This design was run with modified .lib files in place of the original ASAP7 PDK's. Gate delays, capacitances and power were changed (see the excerpt below), so these are not the results of the original ASAP7. The PDK's .lef, .gds and wire RC files are unchanged.

--- src/rtl/div_counter_pkg.sv ---
// Shared types and default sizes for the divider/counter bank.
package div_counter_pkg;

    typedef enum logic {
        ST_STOP = 1'b0,
        ST_RUN  = 1'b1
    } state_t;

    localparam int DEF_N_CH  = 4;
    localparam int DEF_DIV_W = 24;
    localparam int DEF_CNT_W = 8;

endpackage

--- src/rtl/div_counter_channel.sv ---
// One divider/counter channel: STOP/RUN FSM, prescaler and modulo counter.
// A cascaded channel advances on the upstream wrap pulse instead of its own prescaler.
module div_counter_channel
    import div_counter_pkg::*;
#(
    parameter int DIV_W    = DEF_DIV_W,
    parameter int CNT_W    = DEF_CNT_W,
    parameter bit CASCADED = 1'b0
) (
    input  logic             i_clk,
    input  logic             i_rst,
    input  logic             i_run,
    input  logic             i_clr,
    input  logic             i_ext_adv,
    input  logic [DIV_W-1:0] i_div,
    input  logic [CNT_W-1:0] i_mod,
    output logic             o_tick,
    output logic [CNT_W-1:0] o_cnt,
    output logic             o_wrap,
    output logic             o_running
);

    state_t           r_state;
    logic [DIV_W-1:0] r_pre;
    logic [CNT_W-1:0] r_cnt;
    logic             r_tick;
    logic             r_wrap;
    logic             w_adv;

    assign w_adv = CASCADED ? i_ext_adv : r_tick;

    // NOTE: reset is sampled on the edge (synchronous) and shares a branch with clear so both win.
    always_ff @(posedge i_clk) begin
        if (i_rst || i_clr) begin
            r_state <= ST_STOP;
            r_pre   <= '0;
            r_cnt   <= '0;
            r_tick  <= 1'b0;
            r_wrap  <= 1'b0;
        end else begin
            // NOTE: pulses default low; a later non-blocking write in this block overrides it.
            r_tick <= 1'b0;
            r_wrap <= 1'b0;
            case (r_state)
                ST_STOP: begin
                    if (i_run) r_state <= ST_RUN;
                end
                ST_RUN: begin
                    if (!i_run) begin
                        r_state <= ST_STOP;
                    end else begin
                        if (CASCADED) begin
                            r_pre <= '0;
                        end else if (r_pre >= i_div) begin
                            r_pre  <= '0;
                            r_tick <= 1'b1;
                        end else begin
                            r_pre <= r_pre + DIV_W'(1);
                        end
                        if (w_adv) begin
                            if (r_cnt >= i_mod) begin
                                r_cnt  <= '0;
                                r_wrap <= 1'b1;
                            end else begin
                                r_cnt <= r_cnt + CNT_W'(1);
                            end
                        end
                    end
                end
                default: r_state <= ST_STOP;
            endcase
        end
    end

    assign o_tick    = r_tick;
    assign o_cnt     = r_cnt;
    assign o_wrap    = r_wrap;
    assign o_running = (r_state == ST_RUN);

endmodule

--- src/rtl/div_counter_bank.sv ---
// Bank of N_CH divider/counter channels with optional wrap-to-advance cascading.
// Defining DIV_COUNTER_BANK_SNAPSHOT_EN adds iSNAP/oSNAP for an atomic capture of all counts.
module div_counter_bank
    import div_counter_pkg::*;
#(
    parameter int              N_CH    = DEF_N_CH,
    parameter int              DIV_W   = DEF_DIV_W,
    parameter int              CNT_W   = DEF_CNT_W,
    parameter logic [N_CH-1:0] CASCADE = {N_CH{1'b0}}
) (
    input  logic                  CLOCK,
    input  logic                  RESET,
    input  logic [N_CH-1:0]       iRUN,
    input  logic [N_CH-1:0]       iCLR,
    input  logic [N_CH*DIV_W-1:0] iDIV,
    input  logic [N_CH*CNT_W-1:0] iMOD,
`ifdef DIV_COUNTER_BANK_SNAPSHOT_EN
    input  logic                  iSNAP,
    output logic [N_CH*CNT_W-1:0] oSNAP,
`endif
    output logic [N_CH-1:0]       oTICK,
    output logic [N_CH*CNT_W-1:0] oCNT,
    output logic [N_CH-1:0]       oWRAP,
    output logic [N_CH-1:0]       oRUNNING
);

    for (genvar k = 0; k < N_CH; k++) begin : g_ch
        logic w_ext_adv;

        // Channel 0 has no upstream neighbour, so its cascade input is tied off.
        if (k == 0) begin : g_first
            assign w_ext_adv = 1'b0;
        end else begin : g_next
            assign w_ext_adv = oWRAP[k-1];
        end

        div_counter_channel #(
            .DIV_W   (DIV_W),
            .CNT_W   (CNT_W),
            .CASCADED(bit'((k > 0) && CASCADE[k]))
        ) u_ch (
            .i_clk    (CLOCK),
            .i_rst    (RESET),
            .i_run    (iRUN[k]),
            .i_clr    (iCLR[k]),
            .i_ext_adv(w_ext_adv),
            .i_div    (iDIV[k*DIV_W +: DIV_W]),
            .i_mod    (iMOD[k*CNT_W +: CNT_W]),
            .o_tick   (oTICK[k]),
            .o_cnt    (oCNT[k*CNT_W +: CNT_W]),
            .o_wrap   (oWRAP[k]),
            .o_running(oRUNNING[k])
        );
    end

`ifdef DIV_COUNTER_BANK_SNAPSHOT_EN
    logic [N_CH*CNT_W-1:0] r_snap;

    always_ff @(posedge CLOCK) begin
        if (RESET) begin
            r_snap <= '0;
        end else if (iSNAP) begin
            r_snap <= oCNT;
        end
    end

    assign oSNAP = r_snap;
`endif

endmodule

--- config.mk ---
export PLATFORM = asap7
export DESIGN_NAME = div_counter_bank
export DESIGN_NICKNAME = d
export VERILOG_FILES = /design/src/rtl/div_counter_pkg.sv /design/src/rtl/div_counter_channel.sv /design/src/rtl/div_counter_bank.sv
export SDC_FILE = /design/constraint.sdc
export NUM_CORES = 1
export LEC_CHECK = 0
export BUFFER_PORTS_ARGS = -buffer_cell BUFx2_ASAP7_75t_R
export CAP_MARGIN = 0
export CORE_MARGIN = 1.5
export CORE_UTILIZATION = 45
export CORNER = TC
export CTS_CLUSTER_SIZE = 12
export DETAILED_ROUTE_END_ITERATION = 10
export PLACE_DENSITY = 0.72
export SYNTH_ARGS = -nofsm -noshare
export SYNTH_HDL_FRONTEND = slang
export SYNTH_SLANG_ARGS = --single-unit
export TC_NLDM_LIB_FILES = /design/modified/asap7sc7p5t_AO_RVT_TT_nldm_211120.lib /design/modified/asap7sc7p5t_INVBUF_RVT_TT_nldm_220122.lib /design/modified/asap7sc7p5t_OA_RVT_TT_nldm_211120.lib /design/modified/asap7sc7p5t_SIMPLE_RVT_TT_nldm_211120.lib /design/modified/asap7sc7p5t_SEQ_RVT_TT_nldm_220123.lib
--- constraint.sdc ---
# times in ps, capacitances in fF
create_clock -name CLOCK -period 480 [get_ports CLOCK]
set_input_delay 96 -clock CLOCK [delete_from_list [all_inputs] [get_ports CLOCK]]
set_output_delay 96 -clock CLOCK [all_outputs]
set_load 10 [all_outputs]
--- asap7_excerpts/config.mk ---
# From asap7/config.mk (excerpt)
# The design's config.mk overrides what is set with ?=.
export DONT_USE_CELLS          = *x1p*_ASAP7* *xp*_ASAP7*
export DONT_USE_CELLS          += SDF* ICG*
export IO_PLACER_H             ?= M4
export IO_PLACER_V             ?= M5
export MIN_ROUTING_LAYER       ?= M2
export MIN_CLK_ROUTING_LAYER   ?= M4
export MAX_ROUTING_LAYER       ?= M7
--- asap7_excerpts/tech.lef ---
# From asap7/lef/asap7_tech_1x_201209.lef (excerpt)
LAYER M1
  TYPE ROUTING ;
  DIRECTION VERTICAL ;
  PITCH 0.036 ;
  WIDTH 0.018 ;
END M1
LAYER M2
  TYPE ROUTING ;
  DIRECTION HORIZONTAL ;
  WIDTH 0.018 ;
  PITCH 0.045 0.036 ;
END M2
LAYER M3
  TYPE ROUTING ;
  DIRECTION VERTICAL ;
  PITCH 0.036 ;
  WIDTH 0.018 ;
END M3
LAYER M4
  TYPE ROUTING ;
  DIRECTION HORIZONTAL ;
  PITCH 0.048 ;
  WIDTH 0.024 ;
END M4
LAYER M5
  TYPE ROUTING ;
  DIRECTION VERTICAL ;
  PITCH 0.048 ;
  WIDTH 0.024 ;
END M5
LAYER M6
  TYPE ROUTING ;
  DIRECTION HORIZONTAL ;
  PITCH 0.064 ;
  WIDTH 0.032 ;
END M6
LAYER M7
  TYPE ROUTING ;
  DIRECTION VERTICAL ;
  PITCH 0.064 ;
  WIDTH 0.032 ;
  TYPE ROUTING ;
  DIRECTION VERTICAL ;
END M7
# From asap7/lef/asap7sc7p5t_28_R_1x_220121a.lef (excerpt)
SITE asap7sc7p5t
  CLASS CORE ;
  SIZE 0.054 BY 0.270 ;
END asap7sc7p5t
--- asap7_excerpts/setRC.tcl ---
# From asap7/setRC.tcl (excerpt)
# Resistance in kohm and capacitance in fF, per um of wire. Final timing uses extracted values instead.
set_layer_rc -layer M2 -resistance 4.62311E-02 -capacitance 1.84542E-01
set_layer_rc -layer M3 -resistance 3.63251E-02 -capacitance 1.53955E-01
set_layer_rc -layer M4 -resistance 2.03083E-02 -capacitance 1.89434E-01
set_layer_rc -layer M5 -resistance 1.93005E-02 -capacitance 1.71593E-01
set_layer_rc -layer M6 -resistance 1.18619E-02 -capacitance 1.76146E-01
set_layer_rc -layer M7 -resistance 1.25311E-02 -capacitance 1.47030E-01
set_wire_rc -signal -resistance 3.23151E-02 -capacitance 1.73323E-01
set_wire_rc -clock -resistance 5.13971E-02 -capacitance 1.44549E-01
--- asap7_excerpts/modified/cells.lib ---
/* modified .lib: these are not the original PDK's values */
/* Excerpt of the modified library that the flow read. It holds, for a selection of cell families,
   the type with the most instances after synthesis of run 1. It also covers part of the worst setup
   path after synthesis of run 1. Some of that path's arcs have their delay table, with only the
   index points near the path's slews and loads. Of an arc's conditions, only those that set its
   delay on the path are kept. Further tables are examples, with their first few index points only.
   Units and nominal conditions, the same in each file, are given once. Everything else is left out.
   */
/* /design/modified/asap7sc7p5t_AO_RVT_TT_nldm_211120.lib (modified) */
library (asap7sc7p5t_AO_RVT_TT_nldm_211120) {
  delay_model : table_lookup;
  capacitive_load_unit (1,ff);
  leakage_power_unit : "1pW";
  time_unit : "1ps";
  voltage_unit : "1V";
  nom_voltage : 0.7;
  lu_table_template (delay_template_7x7_x1) {
    variable_1 : input_net_transition;
    variable_2 : total_output_net_capacitance;
  }
  cell (AO22x1_ASAP7_75t_R) {
    area : 0.13122;
    leakage_power () {
      value : 66.9017;
    }
    pin (Y) {
      direction : output;
      function : "(A1 * A2) + (B1 * B2)";
      timing () {
        related_pin : "A1";
        timing_sense : positive_unate;
        timing_type : combinational;
        cell_rise (delay_template_7x7_x1) {
          index_1 ("5, 10");
          index_2 ("0.72, 1.44, 2.88");
          values ( \
            "21.0528, 24.648, 30.9269", \
            "22.2389, 25.8314, 32.1103" \
          );
        }
      }
    }
    pin (A1) {
      direction : input;
      capacitance : 0.481539;
    }
    pin (A2) {
      direction : input;
      capacitance : 0.527063;
    }
    pin (B1) {
      direction : input;
      capacitance : 0.512042;
    }
    pin (B2) {
      direction : input;
      capacitance : 0.54624;
    }
  }
}
/* /design/modified/asap7sc7p5t_INVBUF_RVT_TT_nldm_220122.lib (modified) */
library (asap7sc7p5t_INVBUF_RVT_TT_nldm_211120) {
  lu_table_template (delay_template_7x7_x1) {
    variable_1 : input_net_transition;
    variable_2 : total_output_net_capacitance;
  }
  cell (BUFx2_ASAP7_75t_R) {
    area : 0.0729;
    leakage_power () {
      value : 73.67;
    }
    pin (Y) {
      direction : output;
      function : "A";
      timing () {
        related_pin : "A";
        timing_sense : positive_unate;
        timing_type : combinational;
        cell_fall (delay_template_7x7_x1) {
          index_1 ("5, 10, 20, 40");
          index_2 ("1.44, 2.88, 5.76, 11.52");
          values ( \
            "19.7618, 23.0239, 28.6551, 39.0108", \
            "21.5651, 24.8504, 30.4823, 40.8385", \
            "25.5027, 28.6964, 34.2566, 44.7219", \
            "32.3903, 35.7611, 41.4151, 51.813" \
          );
        }
      }
    }
    pin (A) {
      direction : input;
      capacitance : 0.619764;
    }
  }
  cell (INVx1_ASAP7_75t_R) {
    area : 0.04374;
    leakage_power () {
      value : 39.9039;
    }
    pin (Y) {
      direction : output;
      function : "!A";
      timing () {
        related_pin : "A";
        timing_sense : negative_unate;
        timing_type : combinational;
        cell_fall (delay_template_7x7_x1) {
          index_1 ("5, 10");
          index_2 ("0.72, 1.44, 2.88, 5.76");
          values ( \
            "8.4673, 11.8387, 18.4401, 31.6174", \
            "10.8754, 14.325, 20.9199, 34.0504" \
          );
        }
      }
    }
    pin (A) {
      direction : input;
      capacitance : 0.762511;
    }
  }
}
/* /design/modified/asap7sc7p5t_OA_RVT_TT_nldm_211120.lib (modified) */
library (asap7sc7p5t_OA_RVT_TT_nldm_211120) {
  lu_table_template (delay_template_7x7_x1) {
    variable_1 : input_net_transition;
    variable_2 : total_output_net_capacitance;
  }
  cell (OAI21x1_ASAP7_75t_R) {
    area : 0.11664;
    leakage_power () {
      value : 91.0553;
    }
    pin (Y) {
      direction : output;
      function : "(!A1 * !A2) + (!B)";
      timing () {
        related_pin : "A1";
        timing_sense : negative_unate;
        timing_type : combinational;
        cell_rise (delay_template_7x7_x1) {
          index_1 ("5, 10");
          index_2 ("0.72, 1.44");
          values ( \
            "12.7079, 16.2131", \
            "14.5738, 18.1142" \
          );
        }
      }
    }
    pin (A1) {
      direction : input;
      capacitance : 1.44612;
    }
    pin (A2) {
      direction : input;
      capacitance : 1.23825;
    }
    pin (B) {
      direction : input;
      capacitance : 1.6259;
    }
  }
}
/* /design/modified/asap7sc7p5t_SIMPLE_RVT_TT_nldm_211120.lib (modified) */
library (asap7sc7p5t_SIMPLE_RVT_TT_nldm_211120) {
  lu_table_template (delay_template_7x7_x1) {
    variable_1 : input_net_transition;
    variable_2 : total_output_net_capacitance;
  }
  power_lut_template (power_template_7x7_x1) {
    variable_1 : input_transition_time;
    variable_2 : total_output_net_capacitance;
  }
  cell (AND2x2_ASAP7_75t_R) {
    area : 0.08748;
    pin (Y) {
      direction : output;
      function : "(A * B)";
      timing () {
        related_pin : "B";
        timing_sense : positive_unate;
        timing_type : combinational;
        cell_rise (delay_template_7x7_x1) {
          index_1 ("5, 10");
          index_2 ("1.44, 2.88");
          values ( \
            "21.7139, 25.7597", \
            "23.567, 27.6051" \
          );
        }
      }
    }
    pin (A) {
      direction : input;
      capacitance : 0.463993;
    }
    pin (B) {
      direction : input;
      capacitance : 0.505269;
    }
  }
  cell (AND3x1_ASAP7_75t_R) {
    area : 0.08748;
    leakage_power () {
      value : 61.4636;
    }
    pin (Y) {
      direction : output;
      function : "(A * B * C)";
      internal_power () {
        related_pin : "C";
        rise_power (power_template_7x7_x1) {
          index_1 ("5, 10, 20");
          index_2 ("0.72, 1.44");
          values ( \
            "0.0913423, 0.0953268", \
            "0.0883386, 0.0921405", \
            "0.0839104, 0.0873598" \
          );
        }
      }
    }
    pin (A) {
      direction : input;
      capacitance : 0.566165;
    }
    pin (B) {
      direction : input;
      capacitance : 0.530894;
    }
    pin (C) {
      direction : input;
      capacitance : 0.530198;
    }
  }
  cell (MAJx2_ASAP7_75t_R) {
    area : 0.13122;
    leakage_power () {
      value : 110.119;
    }
    pin (Y) {
      direction : output;
      function : "(A * B) + (A * C) + (B * C)";
      timing () {
        related_pin : "A";
        timing_sense : positive_unate;
        timing_type : combinational;
        cell_rise (delay_template_7x7_x1) {
          index_1 ("5, 10, 20");
          index_2 ("1.44, 2.88");
          values ( \
            "17.4452, 20.5408", \
            "18.6327, 21.7222", \
            "21.2367, 24.3141" \
          );
        }
      }
    }
    pin (A) {
      direction : input;
      capacitance : 0.663356;
    }
    pin (B) {
      direction : input;
      capacitance : 1.25176;
    }
    pin (C) {
      direction : input;
      capacitance : 1.0645;
    }
  }
  cell (NAND2x1_ASAP7_75t_R) {
    area : 0.08748;
    leakage_power () {
      value : 93.0602;
    }
    pin (Y) {
      direction : output;
      function : "(!A) + (!B)";
      timing () {
        related_pin : "A";
        timing_sense : negative_unate;
        timing_type : combinational;
        cell_rise (delay_template_7x7_x1) {
          index_1 ("5, 10, 20");
          index_2 ("0.72, 1.44");
          values ( \
            "14.7355, 18.9446", \
            "17.1713, 21.5187", \
            "22.366, 26.6314" \
          );
        }
      }
    }
    pin (A) {
      direction : input;
      capacitance : 1.26743;
    }
    pin (B) {
      direction : input;
      capacitance : 1.26762;
    }
  }
  cell (NOR2x1_ASAP7_75t_R) {
    area : 0.08748;
    leakage_power () {
      value : 59.9058;
    }
    pin (Y) {
      direction : output;
      function : "(!A * !B)";
      timing () {
        related_pin : "A";
        timing_sense : negative_unate;
        timing_type : combinational;
        cell_rise (delay_template_7x7_x1) {
          index_1 ("5, 10");
          index_2 ("0.72, 1.44");
          values ( \
            "10.9205, 14.2217", \
            "12.6897, 16.017" \
          );
        }
      }
    }
    pin (A) {
      direction : input;
      capacitance : 0.951292;
    }
    pin (B) {
      direction : input;
      capacitance : 0.966321;
    }
  }
  cell (OR3x1_ASAP7_75t_R) {
    area : 0.08748;
    leakage_power () {
      value : 72.1141;
    }
    pin (Y) {
      direction : output;
      function : "(A) + (B) + (C)";
    }
    pin (A) {
      direction : input;
      capacitance : 0.632915;
    }
    pin (B) {
      direction : input;
      capacitance : 0.591776;
    }
    pin (C) {
      direction : input;
      capacitance : 0.592082;
    }
  }
  cell (OR5x1_ASAP7_75t_R) {
    area : 0.11664;
    pin (Y) {
      direction : output;
      function : "(A) + (B) + (C) + (D) + (E)";
      timing () {
        related_pin : "D";
        timing_sense : positive_unate;
        timing_type : combinational;
        cell_fall (delay_template_7x7_x1) {
          index_1 ("10, 20");
          index_2 ("0.72, 1.44");
          values ( \
            "44.9094, 49.3622", \
            "46.8899, 51.3251" \
          );
        }
      }
      timing () {
        related_pin : "E";
        timing_sense : positive_unate;
        timing_type : combinational;
        cell_fall (delay_template_7x7_x1) {
          index_1 ("40, 80, 160");
          index_2 ("2.88, 5.76, 11.52");
          values ( \
            "62.1857, 73.8063, 93.9193", \
            "67.1178, 78.8453, 99.0408", \
            "73.6414, 85.6408, 106.221" \
          );
        }
      }
    }
    pin (A) {
      direction : input;
      capacitance : 0.552827;
    }
    pin (B) {
      direction : input;
      capacitance : 0.502544;
    }
    pin (C) {
      direction : input;
      capacitance : 0.500766;
    }
    pin (D) {
      direction : input;
      capacitance : 0.501441;
    }
    pin (E) {
      direction : input;
      capacitance : 0.54136;
    }
  }
  cell (XNOR2x2_ASAP7_75t_R) {
    area : 0.16038;
    leakage_power () {
      value : 179.768;
    }
    pin (Y) {
      direction : output;
      function : "(A * B) + (!A * !B)";
      internal_power () {
        related_pin : "B";
        when : "!A";
        rise_power (power_template_7x7_x1) {
          index_1 ("5, 10, 20");
          index_2 ("1.44, 2.88, 5.76");
          values ( \
            "0.675774, 0.68659, 0.697219", \
            "0.67031, 0.680678, 0.690918", \
            "0.662265, 0.672633, 0.683455" \
          );
        }
      }
    }
    pin (A) {
      direction : input;
      capacitance : 1.10883;
    }
    pin (B) {
      direction : input;
      capacitance : 1.072;
    }
  }
  cell (XOR2x2_ASAP7_75t_R) {
    area : 0.16038;
    pin (Y) {
      direction : output;
      function : "(A * !B) + (!A * B)";
      timing () {
        related_pin : "B";
        timing_sense : negative_unate;
        timing_type : combinational;
        when : "A";
        cell_rise (delay_template_7x7_x1) {
          index_1 ("10, 20, 40, 80");
          index_2 ("1.44, 2.88, 5.76");
          values ( \
            "32.2184, 35.7816, 41.8821", \
            "35.475, 39.0377, 45.1564", \
            "40.9988, 44.6233, 50.738", \
            "48.8815, 52.4422, 58.5523" \
          );
        }
      }
    }
    pin (A) {
      direction : input;
      capacitance : 1.04975;
    }
    pin (B) {
      direction : input;
      capacitance : 1.10812;
    }
  }
}
/* /design/modified/asap7sc7p5t_SEQ_RVT_TT_nldm_220123.lib (modified) */
library (asap7sc7p5t_SEQ_RVT_TT_nldm_220123) {
  lu_table_template (delay_template_7x7) {
    variable_1 : input_net_transition;
    variable_2 : total_output_net_capacitance;
  }
  power_lut_template (passive_power_template_7x1) {
    variable_1 : input_transition_time;
  }
  cell (DFFHQNx1_ASAP7_75t_R) {
    area : 0.2916;
    leakage_power () {
      value : 149.329;
    }
    pin (QN) {
      direction : output;
      function : "IQN";
      timing () {
        related_pin : "CLK";
        timing_sense : non_unate;
        timing_type : rising_edge;
        cell_rise (delay_template_7x7) {
          index_1 ("5, 10, 20");
          index_2 ("0.72, 1.44");
          values ( \
            "50.6364, 55.8992", \
            "52.5002, 57.7689", \
            "56.0192, 61.2894" \
          );
        }
      }
    }
    pin (CLK) {
      direction : input;
      capacitance : 0.474736;
      internal_power () {
        when : "(!D * !QN)";
        fall_power (passive_power_template_7x1) {
          index_1 ("5, 10");
          values ( \
            "0.912401, 0.906944" \
          );
        }
      }
    }
    pin (D) {
      direction : input;
      capacitance : 0.558822;
    }
    ff (IQN,IQNN) {
      clocked_on : "CLK";
      next_state : "!D";
    }
  }
}
(results with the modified .lib)
The excerpt's cells in the synthesized netlist of run 1:

Cells by type
* DFFHQNx1: count 140, total area 40.824 um^2
* AND3x1: count 83, total area 7.261 um^2
* OR3x1: count 63, total area 5.511 um^2
* INVx1: count 62, total area 2.712 um^2
* AND2x2: count 60, total area 5.249 um^2
* XNOR2x2: count 58, total area 9.302 um^2
* XOR2x2: count 50, total area 8.019 um^2
* BUFx2: count 41, total area 2.989 um^2
* OAI21x1: count 40, total area 4.666 um^2
* NAND2x1: count 38, total area 3.324 um^2
* OR5x1: count 26, total area 3.033 um^2
* AO22x1: count 22, total area 2.887 um^2
* MAJx2: count 15, total area 1.968 um^2
* NOR2x1: count 12, total area 1.050 um^2
* other types (23): count 229, total area 26.477 um^2
* total: count 939, total area 125.271 um^2

Cell delays on the worst setup path before layout of run 1:

OpenSTA, ideal clock, no wires.

* path kind: input -> register
* arrival at the input port: 96.0 ps

Arc by arc
* INVx1: arc A -> Y, edges rise -> fall, slew at the input 0.0 ps, fanout 3, load capacitance 1.69 fF, cell delay 10.5 ps
* OR5x1: arc D -> Y, edges fall -> fall, slew at the input 17.5 ps, fanout 1, load capacitance 0.62 fF, cell delay 45.8 ps
* BUFx2: arc A -> Y, edges fall -> fall, slew at the input 15.4 ps, fanout 6, load capacitance 5.07 fF, cell delay 31.2 ps
* OR4x1: arc D -> Y, edges fall -> fall, slew at the input 23.0 ps, fanout 7, load capacitance 5.20 fF, cell delay 58.4 ps
* OR5x1: arc E -> Y, edges fall -> fall, slew at the input 43.1 ps, fanout 5, load capacitance 4.13 fF, cell delay 67.6 ps
* OR4x1: arc D -> Y, edges fall -> fall, slew at the input 39.2 ps, fanout 2, load capacitance 2.34 fF, cell delay 50.0 ps
* XOR2x2: arc B -> Y, edges fall -> rise, slew at the input 25.2 ps, fanout 1, load capacitance 0.50 fF, cell delay 34.6 ps
* AND2x2: arc B -> Y, edges rise -> rise, slew at the input 9.0 ps, fanout 1, load capacitance 0.56 fF, cell delay 20.7 ps

* arrival time: 414.7 ps
* required time: 459.9 ps
* slack: 45.2 ps

(results with the modified .lib)
==> out/results.ini, run 1 <==
[yosys]
synth-seq-area-share_pct = 32.6
yosys-top-cells-count = DFFHQNx1, AND3x1, OR3x1
synthAdderAreaFrac_pct = 1.57
syn_avg_cell_area_um2 = 0.133
synth-simple-area-share_pct = 28.5
synth_cells = 939
ys_async_sr_fraction_pct = 0
synth-main-ff-cell = DFFHQNx1
netlist_area_um2 = 125
synth_cell_type_count = 37
syn_nets = 1077
ys_top_cells_by_area = DFFHQNx1, XNOR2x2, XOR2x2
synth_compound_area_share_pct = 18.6
yosys.area_share.xor_xnor_pct = 13.8
synth_comb_area_leader = simple AND/OR/NAND/NOR gates
yosysMostFrequentCell = DFFHQNx1
synth_area_leader_cell = DFFHQNx1
ys_seq_elements = 140
synth_top_area_share_pct = 32.6
yosysWarnings = 1

[clocking]
ctsRootBufferMaster = BUFx4
cts_setup_buffers = 0
clock_path_buffers = 2
path_clk_slew_ps = 17
cts.sinks = 140
cts_tree = built
hold_buffers = 0
cts.repair.resized = 0
htreeDepth = 4
insertion_delay_ps = 95
numCtsBuffers = 17

[power]
peakVddDrop_v = 0.00411
p_leak_nw = 91.1
powerDensity_nw_per_um2 = 6490

[sta]
setup_viol = 0
drv_slew = 0
rsz0062_at_grt = no
finalHoldViolCount = 0
finClkSkew_ps = 6.83
worst_hold_slack_ps = 30.0
fmax_mhz = 2350
slew_headroom_pct = 55.9
tightest_slew_ps = 141
fin_crit_ps = 426
period_share_pct = 88.7
final.setup.tns_ps = 0

[layout]
fill_cells = 1408
area_delta_synth_final_pct = 15.5
layout.nets = 1243
antenna_cells = 0
final_layout_size_suffix_gt1_share_pct = 47.1

[run]
maxCapViolations = 0

[die]
ios = 182
start_util_pct = 45.7
die_w_um = 19.7
die_h_um = 19.7
coreArea_um2 = 274
rows = 61
die-area_um2 = 387

[drt]
avgRoutedWirePerCell_um = 2.09
wl_m4_um = 242
finalWirelength_mm = 2.59
postRouteAntennaNets = 0
dr.first_iter.drc_count = 178
vias = 9204
via_per_inst = 7.43
wl_m3_mm = 1.17
drcViolationCount = 0
dr.pass1.iters = 4
drt-m2-wl_mm = 1.05

[worst_setup_path]
crit_family = simple AND/OR/NAND/NOR gates
start_kind = register
cp.required_ps = 558
worstPathMaxFanout = 8
cp_data_arrival_time_ps = 504
crit_buf_inv = 0
crit_chain = OR3x1, OR5x1, OR5x1, OR3x1, OR5x1, XOR2x2, AND3x1
slowest_stage = OR5x1
endpoint_kind = register
crit_cells = 7
crit_top_cell = OR5x1
r2r_cells = 7
path_class = register to register
max_stage_delay_ps = 76

[global_routing]
grt_max_degree = 33
grt_pass1_wl_mm = 4.07
grt_pass1_vias = 8562
grt_overflow_total = 0
track_usage_pct = 7.87

[worst_hold_path]
hold_path_depth = 2
hp-class = primary input to register

[place]
hpwl_mm = 2.08
io_buffers = 181
gp_congestion = 0.530

[status]
outcome = finished clean

cell families after synthesis:
logic type / Yosys count
simple gates: 389
fa+ha+maj: 15
compound gates: 179
xor+xnor: 108
flops: 140
buf+inv: 108
layer usage:
layer,share of wire (%),track usage (%),vias to the layer above
M1,-,-,3721
M2,41,18.2,4910
M3,45,14.9,472
M4,9.4,2.95,101
M5,4.8,2.59,0
M6,0,0,0
M7,0,0,-
placed cells by master, fill, tap and decap left out, drive strengths merged:
| cell type | synthesis | final |
|---|---|---|
| OR3 | 63 | 63 |
| OA21 | 15 | 15 |
| OA222 | 8 | 8 |
| OA31 | 1 | 1 |
| AO22 | 22 | 22 |
| AND2 | 60 | 60 |
| AO222 | 6 | 6 |
| AOI22 | 4 | 4 |
| NAND2 | 38 | 38 |
| AOI211 | 3 | 3 |
| AOI21 | 5 | 5 |
| AO31 | 1 | 1 |
| NOR2 | 12 | 12 |
| OAI21 | 40 | 40 |
| OR2 | 50 | 50 |
| AO211 | 2 | 2 |
| AO32 | 1 | 1 |
| OA211 | 10 | 10 |
| AO21 | 19 | 19 |
| NOR3 | 1 | 1 |
| AO221 | 6 | 6 |
| AND3 | 84 | 84 |
| OR5 | 26 | 26 |
| OA22 | 26 | 26 |
| OR4 | 31 | 31 |
| XOR2 | 50 | 50 |
| INV | 62 | 70 |
| DFFHQN | 140 | 140 |
| AND5 | 5 | 5 |
| AOI221 | 1 | 1 |
| OAI22 | 9 | 9 |
| XNOR2 | 58 | 58 |
| BUF | 46 | 215 |
| MAJ | 15 | 15 |
| AND4 | 19 | 19 |
flip-flops by register name (all words and copies together), names as in the netlist:
register,flops
g_ch.u_ch.r_pre,96
g_ch.u_ch.o_cnt,32
g_ch.u_ch.o_running,4
g_ch.u_ch.o_tick,4
g_ch.u_ch.o_wrap,4
path summary, 6_finish.rpt:
kind	from	end	slack [ps]
hold reg to reg	g_ch[2].u_ch.o_tick	g_ch[2].u_ch.o_wrap	78
hold / removal	iRUN[2]	g_ch[2].u_ch.o_running	30
setup reg to reg	g_ch[2].u_ch.r_pre[2]	g_ch[2].u_ch.r_pre[22]	54
setup / recovery	g_ch[2].u_ch.r_pre[2]	g_ch[2].u_ch.r_pre[22]	54
final cells by class:
| class | count | area (um2) | area share [%] |
|---|---|---|---|
| clock inverters | 8 | 0.612 | 0.423 |
| well taps | 122 | 3.56 | 2.46 |
| flip-flops and latches | 140 | 40.8 | 28.2 |
| repair buffers | 193 | 14.3 | 9.89 |
| multi-input cells | 691 | 78.3 | 54.1 |
| inverters | 62 | 2.71 | 1.87 |
| clock buffers | 22 | 4.33 | 2.99 |
per-stage QoR:
step / setup WS, ps / utilization, % / power, mW / instance area, um2 / instances
CTS: 54.5 / 52.8 / 0.943 / 145 / 1238
global placement: 26.9 / 51.0 / 0.635 / 140 / 1208
finish: 54.2 / 52.8 / 0.939 / 145 / 1238
global route: 44.8 / 52.8 / 0.956 / 145 / 1238
detailed placement: 22.5 / 51.0 / 0.635 / 140 / 1208
floorplan: 45.2 / - / 0.605 / 125 / 939
worst reg2reg max path, stage by stage (launching register included):
cell and delay (ps):
DFFHQNx1 73, OR3x1 40, OR5x1 52, OR5x1 76, OR3x1 54, OR5x1 54
XOR2x2 34, AND3x1 27
power breakdown:
group | internal, mW | leakage (nW) | switching, mW
Sequential | 0.550 | 19.9 | 0.000650
Clock | 0.178 | 3.99 | 0.145
Combinational | 0.0340 | 67.2 | 0.0307
No activity file was read; power rests on OpenSTA's default activity.
==> run 2: changes to the inputs <==
- ABC_CLOCK_PERIOD_IN_PS: not set -> 480
- CAP_MARGIN: 0 -> not set
- CORE_UTILIZATION: 45 -> 40
- PLACE_DENSITY: 0.72 -> 0.66
(results with the modified .lib)
==> out/results.ini, run 2 (synthesis gave the netlist of run 1 again) <==
[die]
coreArea_um2 = 310  ; +13%
rows = 65  ; +6.6%
die_w_um = 20.7  ; +5.1%
die_h_um = 20.7  ; +5.1%
start_util_pct = 40.4  ; -5.3 points
die-area_um2 = 428  ; +11%
ios = 182  ; unchanged

[run]
maxCapViolations = 0  ; unchanged

[clocking]
insertion_delay_ps = 97  ; +2 ps
path_clk_slew_ps = 19  ; +2 ps
hold_buffers = 0  ; unchanged
numCtsBuffers = 17  ; unchanged
htreeDepth = 4  ; unchanged
cts_tree = built
cts.repair.resized = 0  ; unchanged
cts_setup_buffers = 0  ; unchanged
cts.sinks = 140  ; unchanged
clock_path_buffers = 2  ; unchanged
ctsRootBufferMaster = BUFx4

[worst_setup_path]
reg2reg_from = g_ch[1].u_ch.r_pre[19]
worstPathMaxFanout = 13  ; +5
r2r-end = g_ch[1].u_ch.r_pre[15]
cp.required_ps = 569  ; +12 ps
r2r_slack_ps = 49  ; -5 ps
cp_data_arrival_time_ps = 520  ; +17 ps
start_kind = register
r2r_cells = 8  ; +1
path_class = register to register
endpoint_kind = register

[place]
io_buffers = 181  ; unchanged
pre_cts_ws_ps = 25.1  ; +2.65 ps
postPlaceCellArea_um2 = 140  ; +0.19%
gp_congestion = 0.540  ; +2.0%
hpwl_mm = 2.05  ; -1.4%
place_inst = 1217  ; +0.75%

[power]
p_int_mw = 0.749  ; -1.7%
power_switching_share_pct = 21.0  ; +2.2 points
seq_power_share_pct = 58.0  ; -0.7 points
p_clk_share_pct = 35.2  ; +0.8 points
powerDensity_nw_per_um2 = 6520  ; +0.56%
p_leak_nw = 91.4  ; +0.29%
power.net_switching_mw = 0.199  ; +13%
p_comb_share_pct = 6.8  ; about the same
peakVddDrop_v = 0.00225  ; -45%

[worst_hold_path]
hp-start = iCLR[3]
hold_path_depth = 3  ; +1
hp-class = primary input to register
min_to = g_ch[3].u_ch.o_wrap

[sta]
rsz0062_at_grt = no
final.setup.tns_ps = 0  ; unchanged
slew_headroom_pct = 50.8  ; -5.2 points
fin_crit_ps = 431  ; +5.12 ps
worst_slack_ps = 49.1  ; -5.12 ps
finClkSkew_ps = 7.70  ; +0.874 ps
fmax_mhz = 2320  ; -1.2%
tightest_slew_ps = 158  ; +16.5 ps
setup_viol = 0  ; unchanged
finalHoldViolCount = 0  ; unchanged
worst_hold_slack_ps = 24.6  ; -5.37 ps
period_share_pct = 89.8  ; +1.1 points
drv_slew = 0  ; unchanged

[drt]
vias = 9198  ; -0.065%
dr.first_iter.drc_count = 207  ; +16%
avgRoutedWirePerCell_um = 2.04  ; -2.2%
drcViolationCount = 0  ; unchanged
dr.pass1.iters = 3  ; -1
finalWirelength_mm = 2.55  ; -1.4%
via_per_inst = 7.36  ; -0.95%
postRouteAntennaNets = 0  ; unchanged

[layout]
largest_reg_flops = 96  ; unchanged
antenna_cells = 0  ; unchanged
final_common_cell = BUFx2
area_delta_synth_final_pct = 15.9
final_cell_mix = BUFx2, DFFHQNx1, AND3x1
final_cells = 1249  ; +0.89%
top_register = g_ch.u_ch.r_pre
multi_input_area_um2 = 78.3  ; unchanged
layout.nets = 1244  ; +0.080%
fill_cells = 1572  ; +12%
final_layout_size_suffix_gt1_share_pct = 47.3  ; +0.14 points
regArea_um2 = 40.8  ; unchanged
design_area_um2 = 145  ; +0.39%

[global_routing]
grt_pass1_vias = 8737  ; +2.0%
track_usage_pct = 7.11  ; -0.76 points
grt_max_degree = 23  ; -30%
grt_pass1_wl_mm = 4.10  ; +0.71%
grt_overflow_total = 0  ; unchanged

[status]
outcome = finished clean

[run 2: changes by cell type in the layout (fill, tap and decap cells not counted)]
cell | before | now
INVx5 | 0 | 6
INVx3 | 6 | 3
BUFx3 | 11 | 13
BUFx8 | 2 | 0
INVx6 | 0 | 2
BUFx10 | 19 | 18
BUFx6f | 1 | 0
CKINVDCx5p33 | 0 | 1
INVx4 | 2 | 1
[run 2: worst max-delay path by stage]
stage | start | endpoint | slack, ps | cells past startpoint
after floorplan | iRUN[3] | g_ch[3].u_ch.r_pre[22] | 45 | 8
after global placement | iRUN[1] | g_ch[1].u_ch.r_pre[21] | 29 | 8
after detailed placement | iRUN[1] | g_ch[1].u_ch.r_pre[21] | 25 | 8
after CTS | g_ch[1].u_ch.r_pre[19] | g_ch[1].u_ch.r_pre[15] | 47 | 8
after global routing | g_ch[1].u_ch.r_pre[19] | g_ch[1].u_ch.r_pre[15] | 35 | 8
final | g_ch[1].u_ch.r_pre[19] | g_ch[1].u_ch.r_pre[15] | 49 | 8
[run 2: layout make-up]
type / instances / area share (%)
Timing Repair Buffer: 194 / 9.87
Sequential cell: 140 / 28.1
Tap cell: 130 / 2.61
Clock inverter: 13 / 1.01
Clock buffer: 19 / 2.60
Multi-Input combinational cell: 691 / 53.9
Inverter: 62 / 1.87
[run 2: layer usage]
layer	GRT usage (%)	share of wire (%)	vias up	routed length [um]
M4	2.62	7.2	121	183
M6	0	0	0	0
M1	-	-	3725	-
M3	13.9	47	382	1190
M2	15.7	41	4970	1060
M7	0	0	-	0
M5	2.60	4.7	0	120
[run 2: worst max-delay path: stages (launching register included)]
cell	delay (ps)
DFFHQNx1	84
NAND2x1	46
AND5x1	56
AND5x1	52
OA211x2	42
OA31x2	37
NOR2x1	30
BUFx3	43
AND2x2	30
[run 2: metrics by stage]
step	power, mW	util (%)
floorplan	0.605	-
global placement	0.635	45.2
finish	0.948	46.9
detailed placement	0.635	45.2
CTS	0.953	46.9
global route	0.965	46.9
[run 2: power by group through the flow]
stage / Clock, mW / Combinational [mW] / Sequential (mW)
detailed placement: 0 / 0.0648 / 0.570
CTS: 0.339 / 0.0650 / 0.550
floorplan: 0 / 0.0344 / 0.570
finish: 0.333 / 0.0648 / 0.549
global route: 0.349 / 0.0678 / 0.548
global placement: 0 / 0.0644 / 0.570
==> run 3: changes to the inputs <==
==> constraint.sdc (replaced) <==
# times in ps, capacitances in fF
create_clock -name CLOCK -period 480 [get_ports CLOCK]
set_input_delay 72 -clock CLOCK [delete_from_list [all_inputs] [get_ports CLOCK]]
set_output_delay 72 -clock CLOCK [all_outputs]
set_load 10 [all_outputs]
(results with the modified .lib)
==> out/results.ini, run 3 (synthesis gave the netlist of run 1 again) <==
[global_routing]
use_m2_pct = 16.0  ; +0.32 points
track_usage_pct = 7.16  ; +0.046 points
use_m3_pct = 13.8  ; -0.028 points
grt_max_degree = 25  ; +8.7%
grt_pass1_vias = 8666  ; -0.81%
grt_overflow_total = 0  ; unchanged
grt_pass1_wl_mm = 4.10  ; unchanged
m4_usage_pct = 2.58  ; -0.036 points
busiest_layer = M2

[sta]
period_share_pct = 89.9  ; +0.092 points
tightest_slew_ps = 144  ; -13.3 ps
final.setup.tns_ps = 0  ; unchanged
rsz0062_at_grt = no
finClkSkew_ps = 7.39  ; -0.307 ps
drv_slew = 0  ; unchanged
worst_hold_slack_ps = 7.09  ; -17.5 ps
fin_crit_ps = 431  ; +0.441 ps
worst_slack_ps = 48.6  ; -0.441 ps
slew_headroom_pct = 54.9  ; +4.2 points
setup_viol = 0  ; unchanged
fmax_mhz = 2320  ; -0.10%
finalHoldViolCount = 0  ; unchanged

[worst_setup_path]
cp.required_ps = 560  ; -10 ps
r2r_cells = 7  ; -1
crit_buf_inv = 0  ; -1
crit_chain = OR3x1, OR5x1, OR5x1, OR3x1, OR5x1, XOR2x2, AND3x1
crit_cells = 7  ; -1
max_stage_delay_ps = 75  ; -9 ps
worstPathMaxFanout = 6  ; -7
endpoint = g_ch[2].u_ch.r_pre[20]
crit_family = simple AND/OR/NAND/NOR gates
crit_top_cell = OR5x1
cp_data_arrival_time_ps = 511  ; -9 ps
slowest_stage = DFFHQNx1
reg2reg_from = g_ch[2].u_ch.r_pre[0]
start_kind = register
path_class = register to register
r2r-end = g_ch[2].u_ch.r_pre[20]
r2r_slack_ps = 49  ; about the same
endpoint_kind = register
worstSetupStartpoint = g_ch[2].u_ch.r_pre[0]

[power]
peakVddDrop_v = 0.00227  ; +0.97%
powerDensity_nw_per_um2 = 6430  ; -1.5%
p_leak_nw = 90.8  ; -0.58%

[layout]
final_layout_size_suffix_gt1_share_pct = 47.3  ; unchanged
area_delta_synth_final_pct = 15.5
layout.nets = 1245  ; +0.080%
final_cell_mix = BUFx2, DFFHQNx1, AND3x1
fill_cells = 1608  ; +2.3%
multi_input_area_um2 = 78.3  ; unchanged
regArea_um2 = 40.8  ; unchanged
largest_reg_flops = 96  ; unchanged
final_common_cell = BUFx2
antenna_cells = 0  ; unchanged
top_register = g_ch.u_ch.r_pre
design_area_um2 = 145  ; -0.33%

[place]
io_buffers = 181  ; unchanged
hpwl_mm = 2.05  ; about the same
pre_cts_ws_ps = 43.2  ; +18.0 ps
postPlaceCellArea_um2 = 140  ; -0.19%
gp_congestion = 0.545  ; +0.93%

[drt]
finalWirelength_mm = 2.55  ; about the same
dr.pass1.iters = 3  ; unchanged
postRouteAntennaNets = 0  ; unchanged
via_per_inst = 7.30  ; -0.84%
drcViolationCount = 0  ; unchanged
vias = 9121  ; -0.84%
avgRoutedWirePerCell_um = 2.04  ; about the same
dr.first_iter.drc_count = 263  ; +27%

[die]
die-area_um2 = 428  ; unchanged
coreArea_um2 = 310  ; unchanged
die_w_um = 20.7  ; unchanged
die_h_um = 20.7  ; unchanged
ios = 182  ; unchanged
rows = 65  ; unchanged
start_util_pct = 40.4  ; unchanged

[clocking]
path_clk_slew_ps = 18  ; about the same
numCtsBuffers = 17  ; unchanged
cts.repair.resized = 0  ; unchanged
cts.sinks = 140  ; unchanged
insertion_delay_ps = 96  ; about the same
htreeDepth = 4  ; unchanged
clock_path_buffers = 2  ; unchanged
cts_tree = built
ctsRootBufferMaster = BUFx4

[status]
outcome = finished clean

[run]
maxCapViolations = 0  ; unchanged

[worst_hold_path]
hp-class = primary input to register

run 3: changes by cell type in the layout (fill, tap and decap cells not counted), sizes merged:
cell / previous run / this run
BUF: 213 / 215
CKINVDC: 1 / 0
INV: 74 / 73
run 3: report_power, final:
group	internal (mW)	switching, mW	total, mW
logic	0.0342	0.0307	0.0650
clock network	0.160	0.155	0.315
registers	0.550	0.000709	0.550
total	0.744	0.186	0.930
run 3: metal layers:
| metal | up-vias | routed length (um) | share of wire [%] |
|---|---|---|---|
| M3 | 430 | 1180 | 46 |
| M2 | 4844 | 1050 | 41 |
| M6 | 0 | 0 | 0 |
| M4 | 121 | 207 | 8.1 |
| M7 | - | 0 | 0 |
| M1 | 3726 | - | - |
| M5 | 0 | 124 | 4.9 |
run 3: cell type report:
cell class                      instances  area share (%)
Tap cell                              130            2.62
Multi-Input combinational cell        691            54.1
Timing Repair Buffer                  195            9.92
Inverter                               62            1.87
Sequential cell                       140            28.2
Clock inverter                         11           0.655
Clock buffer                           20            2.62
run 3: worst min path at each step:
stage	from	to	slack (ps)	cells past startpoint
6_report	iCLR[2]	g_ch[2].u_ch.o_wrap	7	3
5_1_grt	iCLR[2]	g_ch[2].u_ch.o_wrap	2	3
4_1_cts	iRUN[2]	g_ch[2].u_ch.o_running	0.4	2
3_5_place_dp	g_ch[2].u_ch.o_tick	g_ch[2].u_ch.o_wrap	80	2
3_3_place_gp	g_ch[2].u_ch.o_tick	g_ch[2].u_ch.o_wrap	81	2
2_1_floorplan	g_ch[2].u_ch.o_tick	g_ch[2].u_ch.o_wrap	74	2
run 3: timing repair:
action                                 4_1_cts  5_1_grt
endpoints found under the hold margin        2        2
setup buffers                                0        0
hold buffers                                 2        2
run 3: per-stage QoR:
step | power, mW | instances | utilization, %
2_1_floorplan | 0.605 | 939 | -
3_3_place_gp | 0.635 | 1214 | 45.1
3_5_place_dp | 0.635 | 1214 | 45.1
4_1_cts | 0.937 | 1247 | 46.7
5_1_grt | 0.949 | 1249 | 46.7
6_report | 0.930 | 1249 | 46.7
run 3: tightest hold or removal path: stages:
cell	delay, ps
BUFx2	15
OR5x1	19
NOR2x1	10
